## src/rtl/preset_sender.sv

```systemverilog
// preset_sender
//   Footswitch preset controller. Remembers the last MIDI program number seen
//   on MIDI in, lets the player save it into one of three slots and recall a
//   slot. A recall sends a two-byte Program Change to the MIDI UART.
//
// Ports
//   clk          : single clock, rising edge
//   rst          : asynchronous active-high reset
//   btn_index    : footswitch event code, 0 = none, 1..3 = slot
//   save_mode    : 1 = save event, 0 = recall event
//   prog_valid   : one-cycle strobe, prog_num holds a received program
//   prog_num     : received program number
//   tx_data      : byte offered to the UART transmitter
//   tx_valid     : tx_data is valid
//   tx_ready     : transmitter takes tx_data this cycle
//   active_slot  : last saved or recalled slot (0 = none)
//   saved        : one-cycle pulse after a successful save
//   busy         : a Program Change is in flight
//
// state       | meaning
// ------------+---------------------------------------------
// IDLE        | waiting for a footswitch event
// SEND_STATUS | offering status byte 0xC<channel>
// SEND_DATA   | offering data byte {0, recalled program}

module preset_sender #(
  parameter logic [3:0] MIDI_CHANNEL = 4'd0
) (
  input  logic       clk,
  input  logic       rst,
  input  logic [1:0] btn_index,
  input  logic       save_mode,
  input  logic       prog_valid,
  input  logic [6:0] prog_num,
  output logic [7:0] tx_data,
  output logic       tx_valid,
  input  logic       tx_ready,
  output logic [1:0] active_slot,
  output logic       saved,
  output logic       busy
);

  typedef enum logic [1:0] {
    IDLE        = 2'd0,
    SEND_STATUS = 2'd1,
    SEND_DATA   = 2'd2
  } state_t;

  state_t     state;
  state_t     state_nxt;

  logic [6:0] last_prog;
  logic       have_prog;
  logic [6:0] slot_prog [1:3];
  logic [3:1] slot_valid;
  logic [1:0] btn_prev;
  logic [6:0] tx_prog;

  logic       btn_event;
  logic       save_ok;
  logic       recall_ok;
  logic       tx_fire;
  logic [6:0] save_value;
  logic [6:0] sel_prog;
  logic       sel_valid;

  // Edge-detect the event code so a held footswitch fires only once. Events
  // outside IDLE are dropped, which also rules out overwriting the slot
  // whose value is currently being transmitted.
  assign btn_event  = (btn_index != 2'd0) && (btn_index != btn_prev) && (state == IDLE);
  assign save_value = prog_valid ? prog_num : last_prog;
  assign save_ok    = btn_event && save_mode && (have_prog || prog_valid);
  assign recall_ok  = btn_event && !save_mode && sel_valid;
  assign tx_fire    = tx_valid && tx_ready;

  always_comb begin
    sel_prog  = 7'd0;
    sel_valid = 1'b0;
    case (btn_index)
      2'd1: begin
        sel_prog  = slot_prog[1];
        sel_valid = slot_valid[1];
      end
      2'd2: begin
        sel_prog  = slot_prog[2];
        sel_valid = slot_valid[2];
      end
      2'd3: begin
        sel_prog  = slot_prog[3];
        sel_valid = slot_valid[3];
      end
      default: begin
        sel_prog  = 7'd0;
        sel_valid = 1'b0;
      end
    endcase
  end

  // State register
  always_ff @(posedge clk or posedge rst) begin
    if (rst) begin
      state <= IDLE;
    end else begin
      state <= state_nxt;
    end
  end

  // Next-state logic
  always_comb begin
    state_nxt = state;
    case (state)
      IDLE: begin
        if (recall_ok) begin
          state_nxt = SEND_STATUS;
        end
      end
      SEND_STATUS: begin
        if (tx_fire) begin
          state_nxt = SEND_DATA;
        end
      end
      SEND_DATA: begin
        if (tx_fire) begin
          state_nxt = IDLE;
        end
      end
      default: state_nxt = IDLE;
    endcase
  end

  // Outputs decoded from state only, so tx_data cannot move while a byte is
  // waiting for tx_ready, and reset clears them without a clock.
  always_comb begin
    tx_valid = 1'b0;
    tx_data  = 8'h00;
    busy     = 1'b0;
    case (state)
      SEND_STATUS: begin
        tx_valid = 1'b1;
        tx_data  = {4'hC, MIDI_CHANNEL};
        busy     = 1'b1;
      end
      SEND_DATA: begin
        tx_valid = 1'b1;
        tx_data  = {1'b0, tx_prog};
        busy     = 1'b1;
      end
      default: begin
        tx_valid = 1'b0;
        tx_data  = 8'h00;
        busy     = 1'b0;
      end
    endcase
  end

  // Received program tracking and footswitch edge history
  always_ff @(posedge clk or posedge rst) begin
    if (rst) begin
      last_prog <= 7'd0;
      have_prog <= 1'b0;
      btn_prev  <= 2'd0;
    end else begin
      btn_prev <= btn_index;
      if (prog_valid) begin
        last_prog <= prog_num;
        have_prog <= 1'b1;
      end
    end
  end

  // Slot storage
  always_ff @(posedge clk or posedge rst) begin
    if (rst) begin
      for (int i = 1; i <= 3; i++) begin
        slot_prog[i] <= 7'd0;
      end
      slot_valid <= 3'b000;
    end else if (save_ok) begin
      for (int i = 1; i <= 3; i++) begin
        if (btn_index == i[1:0]) begin
          slot_prog[i]  <= save_value;
          slot_valid[i] <= 1'b1;
        end
      end
    end
  end

  // Program captured at recall time; later saves or received programs must
  // not change the byte that is in flight.
  always_ff @(posedge clk or posedge rst) begin
    if (rst) begin
      tx_prog     <= 7'd0;
      active_slot <= 2'd0;
      saved       <= 1'b0;
    end else begin
      saved <= save_ok;
      if (save_ok || recall_ok) begin
        active_slot <= btn_index;
      end
      if (recall_ok) begin
        tx_prog <= sel_prog;
      end
    end
  end

endmodule

```

## config.mk

```make
export PLATFORM = asap7
export DESIGN_NAME = preset_sender
export DESIGN_NICKNAME = d
export VERILOG_FILES = /design/src/rtl/preset_sender.sv
export SDC_FILE = /design/constraint.sdc
export NUM_CORES = 1
export LEC_CHECK = 0
export BUFFER_PORTS_ARGS = -buffer_cell BUFx4_ASAP7_75t_R
export CAP_MARGIN = 20
export CORE_ASPECT_RATIO = 1.4
export CORE_MARGIN = 1.5
export CORE_UTILIZATION = 50
export CORNER = TC
export CTS_CLUSTER_DIAMETER = 15
export CTS_CLUSTER_SIZE = 8
export DETAILED_ROUTE_END_ITERATION = 16
export PLACE_DENSITY = 0.77
export SKIP_LAST_GASP = 1
export SYNTH_ARGS = -nofsm -noshare
export SYNTH_HDL_FRONTEND = slang
export SYNTH_SLANG_ARGS = --single-unit
```

## constraint.sdc

```tcl
# times in ps, capacitances in fF
create_clock -name clk -period 457 [get_ports clk]
set_clock_uncertainty 15 [all_clocks]
set_input_delay 22.85 -clock clk [delete_from_list [all_inputs] [get_ports clk]]
set_output_delay 22.85 -clock clk [all_outputs]
set_load 2 [all_outputs]
```

; ---- Word level (Yosys, flattened, before mapping)
; Index checks and enable logic that the tools add are counted.
[totals]
regBits = 46
latch_bits = 0
ramBits = 0
rom_bits = 0
input_bits = 14
out_inout_bits = 13
wordCells = 48
mem_count = 0
[op_classes]
add_sub_neg = 0
mul = 0
div = 0
order_cmp = 0
n_eq_ne = 9
shifts = 0
mux = 9
n_bitwise = 0
n_reduce_logical = 17
[ops]
columns = operator, n
row1 = 7-bit case mux with 3 select lines, 1
row2 = 8-bit case mux with 2 select lines, 1
row3 = 1-bit logical AND, 7
row4 = 7-bit two-way mux, 1
row5 = "2-bit equality test, second input constant", 3
row6 = 2-bit two-way mux, 3
row7 = "2-bit != test, second input constant", 3
row8 = 2-bit case mux with 3 select lines, 1
row9 = 2-bit AND reduction, 3
row10 = "2-bit by 1-bit equality test with 1-bit output, second input constant", 2
row11 = 1-bit case mux with 3 select lines, 1
row12 = 3-bit AND reduction, 1
row13 = 2-bit logical NOT, 1
row14 = 1-bit logical OR, 2
row15 = 2-bit != test, 1
row16 = 2-bit nonzero test, 1
row17 = 2-bit OR reduction, 1
row18 = 1-bit logical NOT, 1
row19 = 1-bit two-way mux, 1

; ---- Logic depth before layout (Yosys ltp)
; Gate-level depths: netlist of run 1.
[depth]
word_depth = 7
mapped_depth = 8
ltp_nobuf = 5

; ---- Worst setup path before layout of run 1
; No wires, ideal clock.
[synth_path]
path_kind = register to register
startpoint = register state[1]
endpoint = register slot_prog[7] (netlist bit)
setup_time_ps = 18.8
arrival_time_ps = 236.3
required_ps = 423.2
setup_slack_ps = 186.9
path_stages_with_launch = 8
path_buffers = 2
synth_period_minus_slack_ps = 270.1
path_cell_list = DFFASRHQNx1 > AND3x1 > OAI21x1 > OR4x1 > BUFx3 > BUFx6f > NAND2x1 > OA21x2
[synth_via]
elab_chain_len = 5
[synth_rtl]
columns = element, line_no
row1 = from (decl), 49  ; state_t state;
row2 = from (signal assigned), 104  ; state <= state_nxt;
row3 = 2-bit logical NOT, 70  ; assign btn_event = (btn_index != 2'd0) && (btn_index != btn_prev) && (state == IDLE);
row4 = 1-bit logical AND, 70
row5 = 1-bit logical AND (2 in a row), 72  ; assign save_ok = btn_event && save_mode && (have_prog || prog_valid);
row6 = 2-bit AND reduction (no source line), -
row7 = "to (signal, indexed assignment)", 181  ; slot_prog[i] <= save_value;
row8 = to (decl), 54  ; logic [6:0] slot_prog [1:3];
; Every way passes these cells.
; A chain may end at the register's enable or synchronous reset.

; ---- Worst setup path in the final report of run 1
[layout_path]
startpoint = register state[1]
endpoint = register slot_prog[13] (netlist bit)
; Same word-level chain as after synthesis.

==> metrics, run 1 <==
status=finished with violations; failing checks=negative hold slack; first-pass iteration count of the detailed router=4; die height=12.80 microns; synthesized area per cell=around 0.15 sq um; Total Wirelength=about 540 microns; final period utilization=68.97%; most frequent cells in the layout=46 x DFFASRHQNx1, 46 x TIEHIx1, 34 x BUFx2; Synth Cell Area=34.34 sq um; crit path capture type=register; share of cells above drive strength 1=35.83%; hpwl dp=385.1 microns; Inserted Clock Buffers=5; synth warn=1; initial DRC count=9; ANT nets after route=0; Synth cell types=24; drt wl/cell=1.432 microns; max-cap violation count=0; Main synth FF type=DFFASRHQNx1; Synth async-reset ratio=100.0%; CTS Buffer Depth=2; CP Class=register to register; R2R depth=5; io pins=27; CTS tree=built; CP Data Arrival Time=339 ps; pre-CTS WS=153.8 ps; root buf cell=BUFx2; FP Rows=35; Die ar.=128.1 sq um; gr usage total=about 5.6%; vias in the first global route=2077; Startpoint Class=register; Via Count=around 2.2k; Max FO, Critical Path=15; #FFs+latches synth=46; CTS sink cnt=between 40 and 50; HP Class=input pin to async pin; Fin. Hold Viols=13; hold_ws=-1.449 ps; Pwr per Cell Area=8722 nW/um^2; Area growth, synth to finish=20.34%; worst-skew pair later-pin latency=58 ps; Period minus WS final=315.2 ps; Final WS setup=141.8 ps; Nets=321; # port buffers=26; area of the core=between 60 and 70 sq um; fmax=3173 MHz; M2 wire length=211 microns; Routed M3 length=270 microns; DR DRC count=0; Slew Limit Fails=0; P_leak=26.85 nW; largest net degree at the start of global routing=47; Initial Util=around 52%; H-tree levels=2; Seq/Total Area, Yosys=50.79%; vias per inst=between 5 and 6; ant diodes=0; setup total negative slack=0 ps; actual slew at the worst max-slew pin=196.8 ps; Placer Congestion=0.5208; VDD IR max=2070 uV; Cells after Synth=224; first-pass GRT wire length=930 microns; critical path required time=481 ps; Slew HR=slightly below 40%; gr ovfl total=0; final setup fails=0; unrepaired setup endpoints after global routing=no; Clock transition at path regs=~40 ps; Die X=10.00 microns; routed wl M4=43 microns
## cell type report
class / instances / area [sq um]
clock buffers: 5 / 0.3645
clock inverters: 2 / 0.1750
fillers: 347 / 24.51
inverters: 11 / 0.5686
multi-input cells: 142 / 13.95
flip-flops and latches: 46 / 17.44
well taps: 70 / 2.041
tie cells: 46 / 2.012
repair buffers: 55 / 4.768
## final timing paths
path / start / to / slack, ps
max in group asynchronous: rst / saved / 386
max reg2reg: state[1] / slot_prog[13] / 142
min: rst / tx_prog[2] / -1
max: state[1] / slot_prog[13] / 142
min reg2reg: slot_valid[3] / slot_valid[3] / 40
min in group clk: prog_valid / have_prog / 0.5
## registers in the layout (all words and copies together) (netlist names)
name / cells
slot_prog: 21
slot_valid: 3
tx_prog: 7
state: 2
last_prog: 7
saved: 1
have_prog: 1
btn_prev: 2
active_slot: 2
## synth_stat cells, types with 2 or more instances
library cell / n / share of area, %
DFFASRHQNx1: 46 / 51
OA21x2: 30 / 8.9
NAND2x1: 29 / 7.4
NOR2x1: 18 / 4.6
OAI21x1: 18 / 6.1
AO21x1: 17 / 4.3
BUFx2: 15 / 3.2
OR3x1: 10 / 2.5
AND2x2: 9 / 2.3
INVx1: 8 / 1.0
BUFx6f: 5 / 2.1
BUFx3: 3 / 0.76
OR4x1: 3 / 0.89
AO211x2: 2 / 1.4
INVx3: 2 / 0.42
## worst max-delay path: stages, from the launching register on
cell,delay [ps]
DFFASRHQNx1,78
AND3x1,36
OAI21x1,20
OR4x1,91
NAND2x1,28
OA21x2,26
## what timing repair did
action                    in CTS  in global routing
setup buffers                  0                  0
hold endpoints to repair      22                  0
hold buffers                  29                  0
resized for setup              0                  0
## kinds of logic after synthesis
| logic type | share of synthesized area, % |
|---|---|
| AO/OA/AOI/OAI | 21.83 |
| buffers and inverters | 8.450 |
| flip-flops | 50.79 |
| other | 0.1274 |
| AND/OR/NAND/NOR | 18.81 |
## through the flow
step / power, mW / instances / hold WS (ps) / util [%] / instance area [sq um]
floorplan: 0.2895 / 269 / -2.526 / - / 36.30
global placement: 0.3066 / 341 / 29.27 / 58.74 / 38.67
detailed placement: 0.3080 / 341 / 29.53 / 58.74 / 38.67
CTS: 0.3617 / 377 / 0.2076 / 62.77 / 41.32
global route: 0.3734 / 377 / 0.2417 / 62.77 / 41.32
finish: 0.3604 / 377 / -1.449 / 62.77 / 41.32
## metal layers
| metal | global-route usage (%) | share of wire, % |
|---|---|---|
| M7 | 0 | 0 |
| M6 | 0 | 0 |
| M5 | 2.066 | 2.6 |
| M4 | 1.624 | 8.0 |
| M3 | 11.02 | 50 |
| M2 | 12.41 | 39 |
## power breakdown
group,internal (mW),switching [mW]
Sequential,0.156,0.0251
Clock,0.0134,0.0385
Combinational,0.0739,0.0533
(Power assumes the default switching activity.)
==> run 2, diff against run 1 <==
--- a/config.mk
+++ b/config.mk
@@ -5,6 +5,7 @@
 export SDC_FILE = /design/constraint.sdc
 export NUM_CORES = 1
 export LEC_CHECK = 0
+export ABC_AREA = 1
 export BUFFER_PORTS_ARGS = -buffer_cell BUFx4_ASAP7_75t_R
 export CAP_MARGIN = 20
 export CORE_ASPECT_RATIO = 1.4
==> constraint.sdc (replaced) <==
# times in ps, capacitances in fF
create_clock -name clk -period 310 [get_ports clk]
set_clock_uncertainty 15 [all_clocks]
set_input_delay 15.5 -clock clk [delete_from_list [all_inputs] [get_ports clk]]
set_output_delay 15.5 -clock clk [all_outputs]
set_load 2 [all_outputs]
==> metrics, run 2 <==
status=complete, no violations; area of the core=69.28 sq um (+5.2%); CTS sink cnt=46 (unchanged); hold depth=7; Seq/Total Area, Yosys=48.25% (-2.5 points); worst reg2reg path startpoint=btn_prev[1]; setup total negative slack=0 ps (unchanged); most common cell after layout, fill and taps aside=INVx1; Initial Util=52.17% (about the same); Max FO, Critical Path=15 (unchanged); Placer Congestion=0.5083 (-2.4%); ant diodes=0 (unchanged); Final Cell Area=43.94 sq um (+6.4%); initial DRC count=20 (+11); # port buffers=26 (unchanged); H-tree levels=2 (unchanged); Hold Path Sink=active_slot[1]; Synth async-reset ratio=100.0% (unchanged); Synth area leaders=DFFASRHQNx1 48%, OAI21x1 10%, NAND2x1 9.9%; #FFs+latches synth=46 (unchanged); crit path capture type=register; die height=13.06 microns (+2.0%); max-cap violation count=0 (unchanged); fmax=3365 MHz (+6.1%); Main synth FF type=DFFASRHQNx1; Slew HR=37.63% (-0.86 points); register-to-register setup slack=13 ps (-129 ps); drt wl/cell=1.324 microns (-7.6%); most frequent cells in the layout=51 x INVx1, 46 x DFFASRHQNx1, 46 x TIEHIx1; DR DRC count=0 (unchanged); top flop regs=slot_prog: 21 flops, last_prog: 7 flops, tx_prog: 7 flops; R2R depth=6 (+1); Die X=10.19 microns (+1.8%); Startpoint Class=register; Tot Pwr=525.5 uW (+46%); R2R Path End=slot_prog[12]; largest net degree at the start of global routing=47 (unchanged); count leader, synth=INVx1; hpwl dp=399.7 microns (+3.8%); CP Class=register to register; io pins=27 (unchanged); Via Count=2166 (-1.2%); Cells after Synth=244 (+8.9%); CTS tree=built; FP Rows=36 (+2.9%); Slew Limit Fails=0 (unchanged); final period utilization=95.87% (+27 points); Post-DP Area=41.64 sq um (+7.7%); root buf cell=BUFx2; worst-skew pair later-pin latency=56 ps (-2 ps); hold_ws=2.019 ps (+3.467 ps); share of cells above drive strength 1=25.30% (-11 points); Inserted Clock Buffers=5 (unchanged); unrepaired setup endpoints after global routing=no; Pwr per Cell Area=11960 nW/um^2 (+37%); Synth cell types=23 (-4.2%); ANT nets after route=0 (unchanged); Biggest register=slot_prog; min-delay src=save_mode; first-pass GRT wire length=941 microns (+1.2%); vias in the first global route=2198 (+5.8%); Clock transition at path regs=40 ps (about the same); Area growth, synth to finish=21.58%; HP Class=input pin to register; Total Wirelength=540 microns (unchanged); post-synth top area cell=DFFASRHQNx1; synthesized area per cell=0.1481 sq um (-3.4%); final std cells w/o fill=408 (+8.2%); P_leak=27.67 nW (+3.0%); Nets=349 (+8.7%); share of the synthesized area in the top cell type=48.25% (-2.5 points); gr ovfl total=0 (unchanged); Setup Fix Bufs, Post-CTS=0 (unchanged); Post-Place Cells=380 (+11%); Period minus WS final=297.2 ps (-18.01 ps); Die ar.=133.0 sq um (+3.8%); max FFs per register=21 (unchanged); synth warn=1 (unchanged); top post-synthesis cells by count=52 x INVx1, 46 x DFFASRHQNx1, 41 x NAND2x1; actual slew at the worst max-slew pin=199.6 ps (+2.741 ps); final setup fails=0 (unchanged); VDD IR max=2549 uV (+23%); critical path required time=330 ps (-151 ps); first-pass iteration count of the detailed router=2 (-2); CTS Buffer Depth=2 (unchanged); Synth Cell Area=36.14 sq um (+5.3%); CP Data Arrival Time=318 ps (-22 ps); Fin. Hold Viols=0 (-13); gr usage total=5.405% (-0.15 points); vias per inst=5.309 (-8.7%)
-- run 2: worst max-delay path: stages (launching register included) --
cell,delay (ps)
DFFASRHQNx1,71
NOR2x1,18
OAI21x1,16
AOI21x1,45
NAND3x2,74
NAND2x1,22
OAI21x1,11
-- run 2: worst max-delay path by stage --
stage	startpoint	to	depth (start not counted)
final	btn_prev[1]	slot_prog[12]	6
after global placement	btn_prev[1]	slot_prog[12]	6
after floorplan	state[0]	tx_prog[2]	7
after CTS	btn_prev[1]	slot_prog[10]	6
after global routing	btn_prev[1]	slot_prog[2]	6
after detailed placement	btn_prev[1]	slot_prog[10]	6
-- run 2: cell type report --
cell class                 instances  area, sq um
clock buffer                       7       0.7727
tap                               72        2.100
clock inverter                     1      0.07290
fill                             367        25.34
multi-input combinational        133        14.74
sequential                        46        17.44
inverter                          53        2.347
timing repair buffer              50        4.461
tie                               46        2.012
-- run 2: cell families (layout without fill, tap and decap cells) --
logic type	Yosys count	after routing	share of synthesized area (%)
compound gates	56	56	18.56
simple gates	77	77	22.23
buf+inv	64	111	10.85
flops	46	46	48.25
other cells	1	46	0.1210
-- run 2: through the flow --
step / util, % / setup slack, ps
floorplan: - / 33.36
global placement: 60.10 / 19.15
detailed placement: 60.10 / 17.28
CTS: 63.43 / 11.76
global route: 63.43 / 1.314
finish: 63.43 / 12.80
-- run 2: power by group --
| part | internal [mW] | total, mW | leakage (nW) | switching (mW) |
|---|---|---|---|---|
| logic | 0.0809 | 0.200 | 18.9 | 0.119 |
| registers | 0.208 | 0.225 | 7.71 | 0.0172 |
| clock network | 0.0448 | 0.101 | 1.03 | 0.0561 |
| total | 0.333 | 0.525 | 27.7 | 0.192 |
-- run 2: metal layers --
layer / up-vias / track usage, % / wire (microns)
M7: - / 0 / 0
M6: 0 / 0 / 0
M5: 0 / 1.488 / 13
M4: 13 / 1.717 / 34
M3: 73 / 11.73 / 280
M2: 1200 / 11.29 / 212
M1: 880 / - / -
-- run 2: what timing repair did --
| action | in CTS | in global routing |
|---|---|---|
| endpoints found under the hold margin | 81 | 0 |
| hold buffers | 20 | 0 |
| resized for setup | 0 | 0 |
==> run 3, diff against run 2 <==
==> constraint.sdc (replaced) <==
# times in ps, capacitances in fF
create_clock -name clk -period 310 [get_ports clk]
set_clock_uncertainty 15 [all_clocks]
set_input_delay 31 -clock clk [delete_from_list [all_inputs] [get_ports clk]]
set_output_delay 31 -clock clk [all_outputs]
set_load 2 [all_outputs]
==> metrics, run 3 (same netlist as run 2, synthesis figures left out) <==
status=complete, no violations; slowest CP cell=DFFASRHQNx1; max FFs per register=21 (unchanged); R2R Path End=tx_prog[1]; # port buffers=26 (unchanged); final period utilization=95.29% (-0.58 points); setup total negative slack=0 ps (unchanged); Die X=10.19 microns (unchanged); Slew HR=33.58% (-4.1 points); die height=13.06 microns (unchanged); Tot Pwr=505.8 uW (-3.7%); ant diodes=0 (unchanged); drt wl/cell=1.323 microns (about the same); largest net degree at the start of global routing=47 (unchanged); CTS tree=built; hpwl dp=403.9 microns (+1.1%); share of cells above drive strength 1=26.47% (+1.2 points); Biggest register=slot_prog; CP Data Arrival Time=249 ps (-68 ps); top flop regs=slot_prog: 21 flops, last_prog: 7 flops, tx_prog: 7 flops; FP Rows=36 (unchanged); register-to-register setup slack=19 ps (+6 ps); first-pass iteration count of the detailed router=2 (unchanged); CP Class=register to primary output; final setup fails=0 (unchanged); io pins=27 (unchanged); CP top delay family=buffers and inverters; actual slew at the worst max-slew pin=212.6 ps (+12.97 ps); P_leak=29.37 nW (+6.2%); worst reg2reg path startpoint=btn_prev[1]; Inserted Clock Buffers=5 (unchanged); initial DRC count=50 (+150%); Area growth, synth to finish=22.71%; critical path required time=264 ps (-66 ps); Fin. Hold Viols=0 (unchanged); most common cell after layout, fill and taps aside=INVx1; M2 wire length=209 microns (-1.4%); most frequent cells in the layout=50 x INVx1, 46 x DFFASRHQNx1, 46 x TIEHIx1; HP Class=input pin to async pin; root buf cell=BUFx2; critical path depth=5 (-1); Startpoint Class=register; R2R depth=6 (unchanged); final std cells w/o fill=412 (+0.98%); vias per inst=5.383 (+1.4%); crit path capture type=primary output; Initial Util=52.17% (unchanged); fmax=3385 MHz (+0.61%); Total Wirelength=545 microns (+0.93%); VDD IR max=2749 uV (+7.9%); unrepaired setup endpoints after global routing=no; gr usage total=5.307% (-0.098 points); worst path cell trace=BUFx3 > INVx1 > NOR2x1 > OR2x2 > BUFx4; Nets=353 (+1.1%); clock power share=15.8% (-3.4 points); DR DRC count=0 (unchanged); Max FO, Critical Path=8 (-7); Placer Congestion=0.5093 (+0.20%); sequential share of power=44.4% (+1.6 points); Worst Path Buf+Inv=3 (+3); Logic pwr share=39.7% (+1.7 points); crit-path max cell delay=72 ps (-2 ps); routed wl M4=39 microns (+15%); hold_ws=1.512 ps (-0.5067 ps); ANT nets after route=0 (unchanged); first-pass GRT wire length=914 microns (-2.9%); Pint=310.9 uW (-6.8%); Clock transition at path regs=43 ps (+2 ps); Period minus WS final=295.4 ps (-1.792 ps); worst-skew pair later-pin latency=57 ps (about the same); area of the core=69.28 sq um (unchanged); Sw Pwr=194.9 uW (+1.5%); Pwr per Cell Area=11400 nW/um^2 (-4.6%); H-tree levels=2 (unchanged); max-cap violation count=0 (unchanged); Routed M3 length=283 microns (+1.1%); vias in the first global route=2090 (-4.9%); top routing layer used=M5; CTS Buffer Depth=2 (unchanged); Slew Limit Fails=0 (unchanged); gr ovfl total=0 (unchanged); Post-Place Cells=382 (+0.53%); Die ar.=133.0 sq um (unchanged); Sw Ratio=38.54% (+2.0 points); Via Count=2218 (+2.4%); CTS sink cnt=46 (unchanged)
==> run 3: routing by layer <==
| metal | global-route usage, % | up-vias |
|---|---|---|
| M7 | 0 | - |
| M6 | 0 | 0 |
| M5 | 1.519 | 0 |
| M4 | 1.966 | 13 |
| M3 | 10.88 | 83 |
| M2 | 11.54 | 1233 |
| M1 | - | 889 |
==> run 3: cell type report <==
cell class | count | area (sq um)
Tie cell | 46 | 2.012
Fill cell | 374 | 24.93
Multi-Input combinational cell | 133 | 14.74
Clock buffer | 5 | 0.3645
Sequential cell | 46 | 17.44
Clock inverter | 3 | 0.2479
Tap cell | 72 | 2.100
Timing Repair Buffer | 54 | 5.088
Inverter | 53 | 2.362
==> run 3: how the worst max path moves through the flow <==
stage	start	end
after floorplan	state[0]	tx_prog[2]
after global placement	btn_index[1]	slot_prog[2]
after detailed placement	btn_index[1]	slot_prog[2]
after CTS	state[1]	busy
after global routing	state[0]	tx_valid
final	state[0]	busy
==> run 3: timing repair <==
| action | CTS | global route |
|---|---|---|
| gates resized for setup | 0 | 1 |
| endpoints found under the hold margin | 7 | 11 |
| setup buffers | 0 | 9 |
| setup endpoints to repair | 0 | 10 |
| hold buffers | 8 | 5 |
==> run 3: worst reg2reg max path, stage by stage, from the launching register on <==
cell and delay [ps]:
DFFASRHQNx1 74, NOR2x1 20, OAI21x1 16, AOI21x1 44, NAND2x2 67, NAND2x1 25, OAI21x1 11
==> run 3: power by group through the flow <==
stage / combinational [mW] / clock [mW] / sequential (mW)
3_5_place_dp: 0.196 / 0 / 0.231
4_1_cts: 0.199 / 0.0813 / 0.225
2_1_floorplan: 0.169 / 0 / 0.228
6_report: 0.201 / 0.0801 / 0.225
5_1_grt: 0.214 / 0.0872 / 0.228
3_3_place_gp: 0.194 / 0 / 0.230
==> run 3: stage by stage <==
stage / util, % / setup slack [ps] / area, sq um
floorplan: - / 33.36 / 38.11
global placement: 60.44 / 21.93 / 41.87
detailed placement: 60.44 / 16.70 / 41.87
CTS: 62.16 / 2.602 / 43.07
global route: 64.02 / 4.813 / 44.35
finish: 64.02 / 14.60 / 44.35
